--- config.mk ---
export PLATFORM = ihp-sg13g2
export DESIGN_NAME = mips_prog_loader
export DESIGN_NICKNAME = d
export VERILOG_FILES = /design/src/rtl/mips_prog_loader.sv
export SDC_FILE = /design/constraint.sdc
export NUM_CORES = 1
export LEC_CHECK = 0
export BUFFER_PORTS_ARGS = -buffer_cell sg13g2_buf_4
export CAP_MARGIN = 20
export CORE_MARGIN = 30
export CORE_UTILIZATION = 44
export CTS_BUF_LIST = sg13g2_buf_8
export DETAILED_ROUTE_END_ITERATION = 7
export PLACE_DENSITY = 0.95
export SYNTH_ARGS = -nofsm -noshare
export SYNTH_HDL_FRONTEND = slang
export SYNTH_SLANG_ARGS = --single-unit
export TNS_END_PERCENT = 100
--- constraint.sdc ---
create_clock -name clk1 -period 2.5 [get_ports clk1]
set_input_delay 0.25 -clock clk1 [delete_from_list [all_inputs] [get_ports clk1]]
set_output_delay 0.25 -clock clk1 [all_outputs]
set_load 0.1 [all_outputs]
--- src/rtl/mips_prog_loader.sv ---
// Boot/dump sequencer for the two-phase MIPS core: streams a program into imem, pulses start,
// waits for HALT, then streams R0..R[NREGS_DUMP-1] out. Optional watchdog under LOADER_TIMEOUT_EN.
module mips_prog_loader #(
    parameter int DATA_W      = 32,
    parameter int ADDR_W      = 10,
    parameter int REG_AW      = 5,
    parameter int NREGS_DUMP  = 6,
    parameter int TIMEOUT_CYC = 1024
) (
    input  logic              clk1,
    input  logic              rst_n,
    input  logic              cmd_start,
    input  logic              ld_valid,
    output logic              ld_ready,
    input  logic [DATA_W-1:0] ld_data,
    input  logic              ld_last,
    output logic              imem_we,
    output logic [ADDR_W-1:0] imem_addr,
    output logic [DATA_W-1:0] imem_wdata,
    output logic              core_start,
    output logic              core_run,
    input  logic              core_halted,
    output logic [REG_AW-1:0] rf_raddr,
    input  logic [DATA_W-1:0] rf_rdata,
    output logic              dump_valid,
    input  logic              dump_ready,
    output logic [DATA_W-1:0] dump_data,
    output logic [REG_AW-1:0] dump_idx,
    output logic              dump_last,
    output logic              busy,
    output logic              done,
    output logic              err_timeout
);

    typedef enum logic [2:0] {
        S_IDLE,
        S_LOAD,
        S_START,
        S_RUN,
        S_DUMP,
        S_DONE,
        S_ERR
    } state_t;

    localparam logic [ADDR_W-1:0] ADDR_MAX = '1;
    localparam logic [REG_AW-1:0] LAST_IDX = REG_AW'(NREGS_DUMP - 1);

    state_t            state_reg, state_next;
    logic [ADDR_W-1:0] addr_reg, addr_next;
    logic [REG_AW-1:0] idx_reg, idx_next;
    logic              run_first_reg, run_first_next;

`ifdef LOADER_TIMEOUT_EN
    localparam int WD_W = (TIMEOUT_CYC > 2) ? $clog2(TIMEOUT_CYC) : 1;
    localparam logic [WD_W-1:0] WD_LAST = WD_W'(TIMEOUT_CYC - 1);
    logic [WD_W-1:0] wd_reg, wd_next;
`else
    logic unused_timeout_cfg;
    assign unused_timeout_cfg = ^TIMEOUT_CYC;
`endif

    // Write data and dump data are pure pass-throughs; the strobes qualify them.
    assign imem_wdata = ld_data;
    assign dump_data  = rf_rdata;

    always_ff @(posedge clk1 or negedge rst_n) begin
        if (!rst_n) begin
            state_reg     <= S_IDLE;
            addr_reg      <= '0;
            idx_reg       <= '0;
            run_first_reg <= 1'b0;
        end else begin
            state_reg     <= state_next;
            addr_reg      <= addr_next;
            idx_reg       <= idx_next;
            run_first_reg <= run_first_next;
        end
    end

`ifdef LOADER_TIMEOUT_EN
    always_ff @(posedge clk1 or negedge rst_n) begin
        if (!rst_n) begin
            wd_reg <= '0;
        end else begin
            wd_reg <= wd_next;
        end
    end
`endif

    always_comb begin
        state_next     = state_reg;
        addr_next      = addr_reg;
        idx_next       = idx_reg;
        run_first_next = run_first_reg;
`ifdef LOADER_TIMEOUT_EN
        wd_next        = wd_reg;
`endif
        ld_ready       = 1'b0;
        imem_we        = 1'b0;
        imem_addr      = '0;
        core_start     = 1'b0;
        core_run       = 1'b0;
        rf_raddr       = '0;
        dump_valid     = 1'b0;
        dump_idx       = '0;
        dump_last      = 1'b0;
        busy           = 1'b0;
        done           = 1'b0;
        err_timeout    = 1'b0;

        case (state_reg)
            S_IDLE: begin
                if (cmd_start) begin
                    addr_next  = '0;
                    state_next = S_LOAD;
                end
            end

            S_LOAD: begin
                busy      = 1'b1;
                ld_ready  = 1'b1;
                imem_addr = addr_reg;
                if (ld_valid) begin
                    imem_we   = 1'b1;
                    addr_next = addr_reg + 1'b1;
                    // Stop at the top word instead of wrapping over address 0.
                    if (ld_last || (addr_reg == ADDR_MAX)) begin
                        state_next = S_START;
                    end
                end
            end

            S_START: begin
                busy           = 1'b1;
                core_start     = 1'b1;
                run_first_next = 1'b1;
`ifdef LOADER_TIMEOUT_EN
                wd_next        = '0;
`endif
                state_next     = S_RUN;
            end

            S_RUN: begin
                busy           = 1'b1;
                core_run       = 1'b1;
                run_first_next = 1'b0;
                // The halted flag may still be stale in the first RUN cycle.
                if (!run_first_reg && core_halted) begin
                    idx_next   = '0;
                    state_next = S_DUMP;
                end
`ifdef LOADER_TIMEOUT_EN
                else if (wd_reg == WD_LAST) begin
                    state_next = S_ERR;
                end else begin
                    wd_next = wd_reg + 1'b1;
                end
`endif
            end

            S_DUMP: begin
                busy       = 1'b1;
                dump_valid = 1'b1;
                rf_raddr   = idx_reg;
                dump_idx   = idx_reg;
                dump_last  = (idx_reg == LAST_IDX);
                if (dump_ready) begin
                    idx_next = idx_reg + 1'b1;
                    if (idx_reg == LAST_IDX) begin
                        state_next = S_DONE;
                    end
                end
            end

            S_DONE: begin
                done = 1'b1;
                if (cmd_start) begin
                    addr_next  = '0;
                    state_next = S_LOAD;
                end
            end

            S_ERR: begin
`ifdef LOADER_TIMEOUT_EN
                err_timeout = 1'b1;
`endif
                if (cmd_start) begin
                    addr_next  = '0;
                    state_next = S_LOAD;
                end
            end

            default: begin
                state_next = S_IDLE;
            end
        endcase
    end

endmodule
======== Word-level counts from Yosys, hierarchy flattened ========
Index checks and enable logic that the tools add are counted.
storage, ports and cells
  bits in registers ....................... 19
  latch bits .............................. 0
  bits in writable memories ............... 0
  bits in read-only memories .............. 0
  bits of input ports ..................... 71
  output and inout bits ................... 93
  word-level logic and storage cells ...... 57
  memories kept ........................... 0
operators by class
  add/subtract/negate cells ............... 2
  $mul .................................... 0
  div/mod/pow operators ................... 0
  $lt $le $gt $ge ......................... 0
  equality and inequality tests ........... 14
  shifts and indexed selects .............. 0
  mux-type cells .......................... 25
  bitwise logic cells ..................... 0
  reduce and logical (&&, ||, !) cells .... 12
operator list
  operator                                               number
  two-way mux 10 bit                                     3
  one-hot mux 10 bit (2 select lines)                    1
  two-way mux 3 bit                                      6
  two-way mux 5 bit                                      3
  one-hot mux 3 bit (5 select lines)                     1
  adder 10 x 1 -> 10 bit, second input constant          1
  == test 10 bit, second input constant                  1
  inequality test 2 bit, second input constant           5
  one-hot mux 5 bit (2 select lines)                     1
  == test 3 bit, second input constant                   3
  two-way mux 1 bit                                      9
  == test 3 x 2 -> 1 bit, second input constant          2
  AND reduction 3 bit                                    2
  AND reduction 6 bit                                    1
  nonzero test 2 bit                                     3
  adder 5 x 1 -> 5 bit, second input constant            1
  == test 5 x 3 -> 1 bit, second input constant          1
  OR reduction 4 bit                                     1
  == test 3 x 1 -> 1 bit, second input constant          1
  zero test 3 bit                                        1
  OR reduction 3 bit                                     1
  inequality test 2 x 1 -> 1 bit, second input constant  1
  one-hot mux 1 bit (2 select lines)                     1
  logical AND 1 bit                                      1
  2 further kinds                                        2

======== Logic depth before layout (Yosys ltp) ========
Gate-level depths: netlist of run 1.
  word-level depth ........................ 5
  depth in mapped cells ................... 7
  gate-level depth less buffers ........... 6

======== Least setup slack after synthesis of run 1 ========
No wires, ideal clock.
  path type ............................... register to output
  from .................................... register state_reg[0]
  to ...................................... output port rf_raddr[0]
  arrival time ............................ 1.757 ns
  required time ........................... 2.250 ns
  path slack .............................. 0.493 ns
  stages on the path, launching flop included .. 7
  path buffers ............................ 2
  cells stage by stage .................... dfrbpq_1 -> buf_16 -> nor2_2 -> nand2_2 -> inv_1 -> and2_1 -> buf_1
between the ends
  word-level cells in the longest chain between the ends .. 2
ends and longest elaborated chain
  element                   line  text
  start: declaration        48    state_t state_reg, state_next;
  start signal: assignment  73    state_reg <= state_next;
  == test 3 bit             n/a
  two-way mux 5 bit         n/a
  end: declaration          23    output logic [REG_AW-1:0] rf_raddr,
No other way between the ends.

======== Final worst setup path of run 1 ========
  from .................................... register state_reg[1]
  to ...................................... output port dump_idx[0]
between the ends
  word-level cells in the longest chain between the ends .. 2
ends and longest elaborated chain
  element            line  text
  == test 3 bit      111   case (state_reg)
  two-way mux 5 bit  111
  end: declaration   28    output logic [REG_AW-1:0] dump_idx,
No other way between the ends.

==> results of run 1 <==
==> layer usage <==
layer	vias up	track usage	part of all wire
Metal2	587	0.09715	0.50
Metal4	0	0.005796	0.036
Metal5	-	0	0
Metal3	54	0.06785	0.47
Metal1	659	-	-
==> worst paths after layout <==
path / startpoint / to / depth (start not counted)
max: state_reg[1] / dump_idx[0] / 7
min: rst_n / addr_reg[4] / 1
max reg2reg: state_reg[1] / addr_reg[8] / 7
min reg2reg: run_first_reg / run_first_reg / 1
max in group asynchronous: rst_n / state_reg[0] / 2
min in group clk1: run_first_reg / run_first_reg / 1
==> kinds of logic after synthesis <==
kind of cell	Yosys count	share of synthesized area
other	1	0.002545
xor gates and xnor gates	1	0.005089
buffers and inverters	83	0.2487
and+or+nand+nor	85	0.2704
AOI/OAI and AO/OA	42	0.1406
muxes	1	0.006361
DFF	19	0.3263
==> cell type report <==
cell class / count / area (µm²) / share of cell area
clock buffer: 5 / 117.9 / 0.04117
clock inverter: 1 / 5.443 / 0.001900
sequential: 19 / 930.8 / 0.3249
inverter: 7 / 39.92 / 0.01393
multi-input combinational: 129 / 1205 / 0.4205
timing repair buffer: 43 / 558.8 / 0.1951
tie: 1 / 7.258 / 0.002533
==> worst max-delay path, stage by stage, from the launching register on <==
cell and delay (ns):
dfrbpq_1 0.20, buf_1 0.15, nor2_2 0.13, nand2_2 0.08, buf_1 0.15, inv_1 0.15, and2_1 0.14, buf_4 0.17
==> power by group through the flow <==
stage / combinational [µW] / clock (µW) / sequential (µW)
6_report: 624 / 229 / 535
2_1_floorplan: 751 / 0 / 532
3_5_place_dp: 622 / 0 / 540
3_3_place_gp: 616 / 0 / 536
4_1_cts: 628 / 237 / 534
5_1_grt: 669 / 248 / 541
==> layout by cell type (no fill, tap or decap) <==
master / count
buf_4: 34
o21ai_1: 28
dfrbpq_1: 19
and2_1: 18
nor2_1: 16
nand2_1: 14
nand3_1: 10
buf_1: 9
a21oi_1: 8
inv_1: 7
buf_8: 5
nand2b_1: 4
nand4_1: 4
nand3b_1: 3
nor2b_1: 3
a21o_1: 3
and3_1: 3
nor3_1: 3
nand2_2: 2
a22oi_1: 2
nor2b_2: 1
nor2_2: 1
xnor2_1: 1
inv_2: 1
or3_1: 1
nand2b_2: 1
nor3_2: 1
a221oi_1: 1
mux2_1: 1
tielo: 1
==> metrics by stage <==
stage / instances / utilization / total power (µW) / setup WS, ns / hold WS [ns]
floorplan: 232 / - / 1283 / 0.4928 / 0.2866
global placement: 199 / 0.4309 / 1152 / 1.129 / 0.2961
detailed placement: 199 / 0.4309 / 1162 / 1.087 / 0.3038
CTS: 205 / 0.4502 / 1399 / 0.9315 / 0.2978
global route: 205 / 0.4502 / 1459 / 0.8255 / 0.3027
finish: 205 / 0.4502 / 1388 / 0.9419 / 0.3072
==> metrics.cfg, run 1 <==
[power_and_ir_drop]
power.density_mw_per_mm2 = 484.6
power_frac_clock = 0.165
power_frac_comb = 0.449
p_leak_uw = 0.2400
p_seq_frac = 0.385
switching_share = 0.4044
ir_worst_vdd_v = 0.005336
intPower_uw = 826.8
switching_power_uw = 561.4

[timing]
period_share = 0.6232
rsz0062_at_grt = no
final.setup.tns_ns = 0
hold_viol_final = 0
setup_viol = 0
drv_slew = 0
tightest_slew_ns = 0.2933
drv_fanout = 0
fmax_ghz = 0.6418
fin_crit_ns = 1.558
finClkSkew_ns = 0.002403
slew_headroom = 0.8830

[worst_setup_path]
rrSetupSlack_ns = 1.06
worstPathArrival_ns = 1.31
required_ns = 2.25
end_kind = output port
start_kind = register
path_class = register to output port
cp_max_fo = 8

[clocking]
path_clk_slew_ns = 0.03
htree_levels = 2
cts_buffers = 5
cts_tree = built
clock_path_buffers = 2
clock-sinks = 19
post-cts-setup-buffers = 0
postCtsHoldBufs = 0
clockRootBuffer = buf_8
post_cts_resized = 0
clk_latency_ns = 0.14

[logic_synthesis]
ys_seq_elements = 19
ys_top_cells_by_area = dfrbpq_1 33%, buf_1 18%, o21ai_1 8.9%, and2_1 5.7%, nor2_1 4.1%
ys_types = 32
syn-mean-instance-area_um2 = 12.29
synth_common_cells = 70 x buf_1, 28 x o21ai_1, 19 x dfrbpq_1, 18 x and2_1, 16 x nor2_1
syn-num-nets = 303
synth_top_cell_by_area = dfrbpq_1
ys_warn_count = 1
synth_cells = 232
synth_ff_type = dfrbpq_1
synth.most_common_cell = buf_1
syn_area_mm2 = 0.002852
yosysSeqAreaShare = 0.3263
synth_top_area_frac = 0.3263

[finish]
drive_gt1_frac = 0.2244
stdcell_area_mm2 = 0.002865
largest_reg_flops = 10
area_growth_pct = 0.4454
num-fill-cells = 377
nets = 277
antenna_cells = 0

[detailed_routing]
wl_metal4_um = 219
final_antenna_net_count = 0
viasPerCell = 6.341
wl_metal3_mm = 2.816
wirelength_mm = 6.018
route.detailed.drc = 0
drtIter0Drc = 38
routedWlPerCell_um = 29.36
via_count = 1300
wl_metal2_mm = 2.982
dr.pass1.iters = 4

[die]
die_w_um = 140.5
num_rows = 21
dieArea_mm2 = 0.01974
die_y_um = 140.5
n_tap_cell = 0
pin_count = 164
start_util = 0.4482
design.core.area_mm2 = 0.006363

[global_route]
track_usage = 0.04179
grt_pass1_wl_mm = 8.906
grt_overflow = 0
grt_max_degree = 9
grt_pass1_vias = 1268
antenna_found_initial = 0

[place]
port_buffers = 34
dp_hpwl_mm = 5.050
dpl_cell_area_mm2 = 0.002742
place.gp.congestion = 0.5504

[hold_path]
hp-class = primary input to async pin

[run]
cap_violations = 0

[outcome]
outcome = finished, final reports clean

Power figures use the tool's default switching activity.
==> run 2: changes to the inputs <==
--- a/config.mk
+++ b/config.mk
@@ -8,10 +8,10 @@
 export BUFFER_PORTS_ARGS = -buffer_cell sg13g2_buf_4
 export CAP_MARGIN = 20
 export CORE_MARGIN = 30
-export CORE_UTILIZATION = 44
+export CORE_UTILIZATION = 41
 export CTS_BUF_LIST = sg13g2_buf_8
 export DETAILED_ROUTE_END_ITERATION = 7
-export PLACE_DENSITY = 0.95
+export PLACE_DENSITY = 0.93
 export SYNTH_ARGS = -nofsm -noshare
 export SYNTH_HDL_FRONTEND = slang
 export SYNTH_SLANG_ARGS = --single-unit
==> constraint.sdc (replaced) <==
create_clock -name clk1 -period 1.6 [get_ports clk1]
set_input_delay 0.16 -clock clk1 [delete_from_list [all_inputs] [get_ports clk1]]
set_output_delay 0.16 -clock clk1 [all_outputs]
set_load 0.1 [all_outputs]
==> run 2 against run 1 <==
Net effect:
- via count shrank 2.6%
- highest routed layer unchanged
- cell area rose by 0.57%
- non-clock buffer count is the same
- flip-flop and latch count stayed put
- register-to-register slack got worse by 0.82 ns
- worst setup slack got worse by 0.81 ns
- largest power group unchanged
- critical path depth stayed put
==> metrics.cfg, run 2 (same netlist as run 1, synthesis figures left out) <==
[timing]
slew_headroom = 0.8799  ; -0.003165
finClkSkew_ns = 0.001609  ; -0.0007935 ns
fin_crit_ns = 1.468
period_share = 0.9175
hold_viol_final = 0  ; unchanged
setup_viol = 0  ; unchanged
drv_slew = 0  ; unchanged
final.setup.tns_ns = 0  ; unchanged
rsz0062_at_grt = no
drv_fanout = 0  ; unchanged
fmax_ghz = 0.6812
tightest_slew_ns = 0.3012  ; +0.007935 ns

[global_route]
antenna_found_initial = 0  ; unchanged
grt_pass1_vias = 1252  ; -1.3%
track_usage = 0.03740  ; -0.004390
grt_pass1_wl_mm = 8.352  ; -6.2%
grt_max_degree = 9  ; unchanged
grt_overflow = 0  ; unchanged

[clocking]
clk_latency_ns = 0.14  ; about the same
cts_tree = built
clock-sinks = 19  ; unchanged
cts_buffers = 5  ; unchanged
path_clk_slew_ns = 0.03  ; about the same
clockRootBuffer = buf_8
clock_path_buffers = 2  ; unchanged
postCtsHoldBufs = 0  ; unchanged
htree_levels = 2  ; unchanged
post-cts-setup-buffers = 0  ; unchanged
post_cts_resized = 0  ; unchanged

[worst_setup_path]
required_ns = 1.44  ; -0.81 ns
start_kind = register
worstPathArrival_ns = 1.31  ; about the same
rrSetupSlack_ns = 0.24  ; -0.82 ns
cp_max_fo = 8  ; unchanged
end_kind = output port
startpoint = state_reg[2]
path_class = register to output port
r2r_start = state_reg[2]
r2r-end = addr_reg[5]
rr_worst_depth = 7  ; unchanged
crit_end = imem_addr[8]

[finish]
final_core_util = 0.4172  ; -0.03301
seqCellArea_um2 = 930.8  ; unchanged
stdcell_area_mm2 = 0.002881  ; +0.57%
drive_gt1_frac = 0.2537  ; +0.02927
multi_input_area_mm2 = 0.001212  ; +0.60%
final_cell_mix = 35 x buf_4, 28 x o21ai_1, 19 x dfrbpq_1, 16 x nor2_1
final_common_cell = buf_4
num-fill-cells = 447  ; +19%
area_growth_pct = 1.018
antenna_cells = 0  ; unchanged
largest_reg_flops = 10  ; unchanged
nets = 277  ; unchanged

[detailed_routing]
viasPerCell = 6.176  ; -2.6%
routedWlPerCell_um = 27.28  ; -7.1%
route.detailed.drc = 0  ; unchanged
drtIter0Drc = 54  ; +42%
via_count = 1266  ; -2.6%
wirelength_mm = 5.593  ; -7.1%
dr.pass1.iters = 4  ; unchanged
wl_metal3_mm = 2.443  ; -13%
wl_metal4_um = 149  ; -32%
final_antenna_net_count = 0  ; unchanged
wl_metal2_mm = 3.001  ; +0.64%

[die]
design.core.area_mm2 = 0.006906  ; +8.5%
die_y_um = 143.4  ; +2.1%
n_tap_cell = 0  ; unchanged
start_util = 0.4130  ; -0.03521
die_w_um = 143.4  ; +2.1%
dieArea_mm2 = 0.02057  ; +4.2%
pin_count = 164  ; unchanged
num_rows = 22  ; +4.8%

[hold_path]
hp-class = primary input to async pin

[outcome]
outcome = finished, final reports clean

[power_and_ir_drop]
power.density_mw_per_mm2 = 754.1  ; +56%
ir_worst_vdd_v = 0.007208  ; +35%
p_leak_uw = 0.2679  ; +12%

[place]
place.gp.congestion = 0.5377  ; -2.3%
dpl_cell_area_mm2 = 0.002758  ; +0.60%
dp_hpwl_mm = 4.678  ; -7.4%
port_buffers = 34  ; unchanged

[run]
cap_violations = 0  ; unchanged

[run 2: cell types whose count changed in the layout (fill, tap and decap cells not counted)]
cell and change:
and2_1 -4, and2_2 +4, buf_1 -2, buf_2 +1, buf_4 +1
[run 2: worst min path at each step]
stage,from,to,slack (ns),cells past startpoint
finish,rst_n,addr_reg[7],0.21,1
global route,rst_n,addr_reg[7],0.20,1
global placement,run_first_reg,run_first_reg,0.31,1
floorplan,rst_n,addr_reg[0],0.26,0
CTS,rst_n,addr_reg[7],0.20,1
detailed placement,state_reg[2],state_reg[2],0.31,2
[run 2: area by class of cell]
class / instances / share of cell area
clock buffers: 5 / 0.04093
clock inverters: 1 / 0.001889
inverters: 7 / 0.01385
multi-input cells: 129 / 0.4207
flip-flops and latches: 19 / 0.3230
tie cells: 1 / 0.002519
repair buffers: 43 / 0.1971
[run 2: stage by stage]
step / instances / power (µW) / setup slack (ns) / hold slack (ns)
after global routing: 205 / 2289 / 0.003776 / 0.2015
after CTS: 205 / 2191 / 0.1132 / 0.2024
final: 205 / 2173 / 0.1320 / 0.2069
after global placement: 199 / 1812 / 0.2996 / 0.3060
after detailed placement: 199 / 1830 / 0.2467 / 0.3111
after floorplan: 232 / 2005 / -0.1850 / 0.2570
[run 2: critical path: stages, from the launching register on]
cell      delay [ns]
dfrbpq_1        0.19
buf_1           0.14
inv_1           0.14
nand2_2         0.13
inv_1           0.13
buf_2           0.16
and2_1          0.11
buf_4           0.16
[run 2: metal layers]
metal   global-route usage  vias up  share of wire
Metal1                   -      658              -
Metal5                   0        -              0
Metal4            0.004552        0          0.027
Metal2             0.09604      566           0.54
Metal3             0.05448       42           0.44
[run 2: where the power goes]
group          total [µW]  internal [µW]  switching, µW
Clock                 357            232            125
Combinational         971            301            670
Sequential            846            775           70.7
Total                2170           1310            865
==> run 3: changes to the inputs <==
==> config.mk (replaced) <==
export PLATFORM = ihp-sg13g2
export DESIGN_NAME = mips_prog_loader
export DESIGN_NICKNAME = d
export VERILOG_FILES = /design/src/rtl/mips_prog_loader.sv
export SDC_FILE = /design/constraint.sdc
export NUM_CORES = 1
export LEC_CHECK = 0
export BUFFER_PORTS_ARGS = -buffer_cell sg13g2_buf_2
export CAP_MARGIN = 20
export CELL_PAD_IN_SITES_DETAIL_PLACEMENT = 1
export CELL_PAD_IN_SITES_GLOBAL_PLACEMENT = 2
export CORE_MARGIN = 30
export CORE_UTILIZATION = 20
export CTS_BUF_LIST = sg13g2_buf_16
export DETAILED_ROUTE_END_ITERATION = 7
export PLACE_DENSITY = 0.91
export SYNTH_ARGS = -nofsm -noshare
export SYNTH_HDL_FRONTEND = slang
export SYNTH_SLANG_ARGS = --single-unit
export TNS_END_PERCENT = 100
==> run 3 against run 2 <==
Net effect:
- die area grew 57%
- register-to-register slack lost 0.06 ns
- wire length rose by 20%
- utilization is 22 points lower
- flip-flop and latch count unchanged
- clock power increased by 74%
- final cell count increased by 0.49%
- via count increased by 4.7%
- sequential power is 0.7% lower
- critical endpoint is now imem_addr[5]
- largest cell class unchanged
- largest power group unchanged
==> metrics.cfg, run 3 (same netlist as run 1, synthesis figures left out) <==
[detailed_routing]
dr.pass1.iters = 5  ; +1
viasPerCell = 6.432  ; +4.2%
via_count = 1325  ; +4.7%
route.detailed.drc = 0  ; unchanged
wirelength_mm = 6.700  ; +20%
drtIter0Drc = 25  ; -54%
final_antenna_net_count = 0  ; unchanged
routedWlPerCell_um = 32.52  ; +19%

[clocking]
path_clk_slew_ns = 0.02  ; about the same
cts_tree = built
postCtsHoldBufs = 0  ; unchanged
clock_path_buffers = 2  ; unchanged
clock-sinks = 19  ; unchanged
post-cts-setup-buffers = 0  ; unchanged
clockRootBuffer = buf_16
clk_latency_ns = 0.13  ; about the same
post_cts_resized = 0  ; unchanged
htree_levels = 2  ; unchanged
cts_buffers = 5  ; unchanged

[worst_setup_path]
end_kind = output port
cp_max_fo = 8  ; unchanged
worst-path-buf-inv = 3  ; -2
start_kind = register
path_class = register to output port
slowest_stage = dfrbpq_1
worstPathArrival_ns = 1.29  ; -0.02 ns
critPathTopFamily = buffers and inverters
cp_cell_sequence = nor2b_2 -> nand2_2 -> inv_1 -> buf_1 -> and2_1 -> buf_2
required_ns = 1.44  ; about the same
slowest_delay_ns = 0.22  ; +0.03 ns

[finish]
antenna_cells = 0  ; unchanged
area_growth_pct = -1.717
final_cell_mix = 34 x buf_2, 28 x o21ai_1, 19 x dfrbpq_1, 16 x nor2_1
stdcell_count = 206  ; +0.49%
final_common_cell = buf_2
drive_gt1_frac = 0.2427  ; -0.01094
largest_reg_flops = 10  ; unchanged
nets = 278  ; +0.36%

[power_and_ir_drop]
power_frac_clock = 0.257  ; +0.093
p_seq_frac = 0.348  ; -0.041
power.density_mw_per_mm2 = 862.2  ; +14%
intPower_uw = 1476  ; +13%
ir_worst_vdd_v = 0.01360  ; +89%
p_leak_uw = 0.6901  ; +160%
switching_power_uw = 940.0  ; +8.6%
switching_share = 0.3889  ; -0.009283
power_frac_comb = 0.395  ; -0.052

[die]
n_tap_cell = 0  ; unchanged
die_w_um = 179.4  ; +25%
start_util = 0.2045  ; -0.2086
die_y_um = 179.4  ; +25%
pin_count = 164  ; unchanged
dieArea_mm2 = 0.03219  ; +57%
design.core.area_mm2 = 0.01395  ; +100%
num_rows = 31  ; +41%

[global_route]
antenna_found_initial = 0  ; unchanged
grt_max_degree = 9  ; unchanged
grt_pass1_wl_mm = 9.885  ; +18%
grt_pass1_vias = 1344  ; +7.3%
grt_overflow = 0  ; unchanged
track_usage = 0.02880  ; -0.008599

[timing]
rsz0062_at_grt = no
tightest_slew_ns = 0.2416  ; -0.05958 ns
drv_slew = 0  ; unchanged
fin_crit_ns = 1.448  ; -0.01977 ns
whs_ns = 0.2521  ; +0.04523 ns
hold_viol_final = 0  ; unchanged
drv_fanout = 0  ; unchanged
setup_viol = 0  ; unchanged
period_share = 0.9051  ; -0.01236
slew_headroom = 0.9036  ; +0.02376
finClkSkew_ns = 0.001072  ; -0.0005367 ns
fmax_ghz = 0.6905  ; +1.4%

[place]
dp_cells = 200  ; +0.50%
dp_hpwl_mm = 5.391  ; +15%
port_buffers = 34  ; unchanged
place.gp.congestion = 0.5245  ; -2.5%

[run]
cap_violations = 0  ; unchanged

[hold_path]
hp-class = primary input to async pin

[outcome]
outcome = finished, final reports clean

run 3: cell types whose count changed in the layout (fill, tap and decap cells not counted), sizes merged:
| cell | previous run | this run |
|---|---|---|
| buf | 48 | 49 |
run 3: final timing paths:
kind,start,endpoint,slack (ns),cells past startpoint
min in group clk1,ld_last,state_reg[1],0.28,3
min reg2reg,run_first_reg,run_first_reg,0.31,1
max reg2reg,state_reg[1],addr_reg[8],0.18,7
min,rst_n,state_reg[0],0.25,1
max in group asynchronous,rst_n,addr_reg[4],1.04,2
max,state_reg[1],imem_addr[5],0.15,6
run 3: final cells by class:
| cell class | count | area (µm²) |
|---|---|---|
| clock buffers | 5 | 226.8 |
| clock inverters | 1 | 5.443 |
| fillers | 1072 | 11150 |
| inverters | 7 | 39.92 |
| multi-input cells | 129 | 1212 |
| flip-flops and latches | 19 | 930.8 |
| tie cells | 1 | 7.258 |
| repair buffers | 44 | 381.0 |
run 3: stage by stage:
stage | cell area, µm² | worst slack [ns] | power, µW | utilization | TNS [ns]
after CTS | 2803 | 0.1126 | 2448 | 0.2010 | 0
after detailed placement | 2571 | 0.2033 | 1812 | 0.1843 | 0
after global placement | 2571 | 0.3003 | 1784 | 0.1843 | 0
after floorplan | 2859 | -0.1850 | 2005 | - | -0.9239
after global routing | 2803 | 0.0002623 | 2556 | 0.2010 | 0
final | 2803 | 0.1518 | 2417 | 0.2010 | 0
run 3: power by group through the flow:
| stage | Clock [µW] | Sequential (µW) | Combinational, µW |
|---|---|---|---|
| 6_report | 621 | 840 | 955 |
| 3_3_place_gp | 0 | 839 | 945 |
| 5_1_grt | 656 | 853 | 1050 |
| 4_1_cts | 635 | 842 | 971 |
| 3_5_place_dp | 0 | 845 | 967 |
| 2_1_floorplan | 0 | 831 | 1170 |
run 3: worst register-to-register path, delay by kind of cell, from the launching register on:
kind	cells	stage delay (ns)
buffers and inverters	2	0.37
AO/OA/AOI/OAI	3	0.34
AND/OR/NAND/NOR	2	0.33
flip-flops	1	0.24
run 3: per-layer routing:
layer | part of all wire | GRT usage | wire length (µm)
Metal3 | 0.40 | 0.04006 | 2697
Metal4 | 0.025 | 0.003243 | 168
Metal2 | 0.57 | 0.07642 | 3833
Metal5 | 0 | 0 | 0
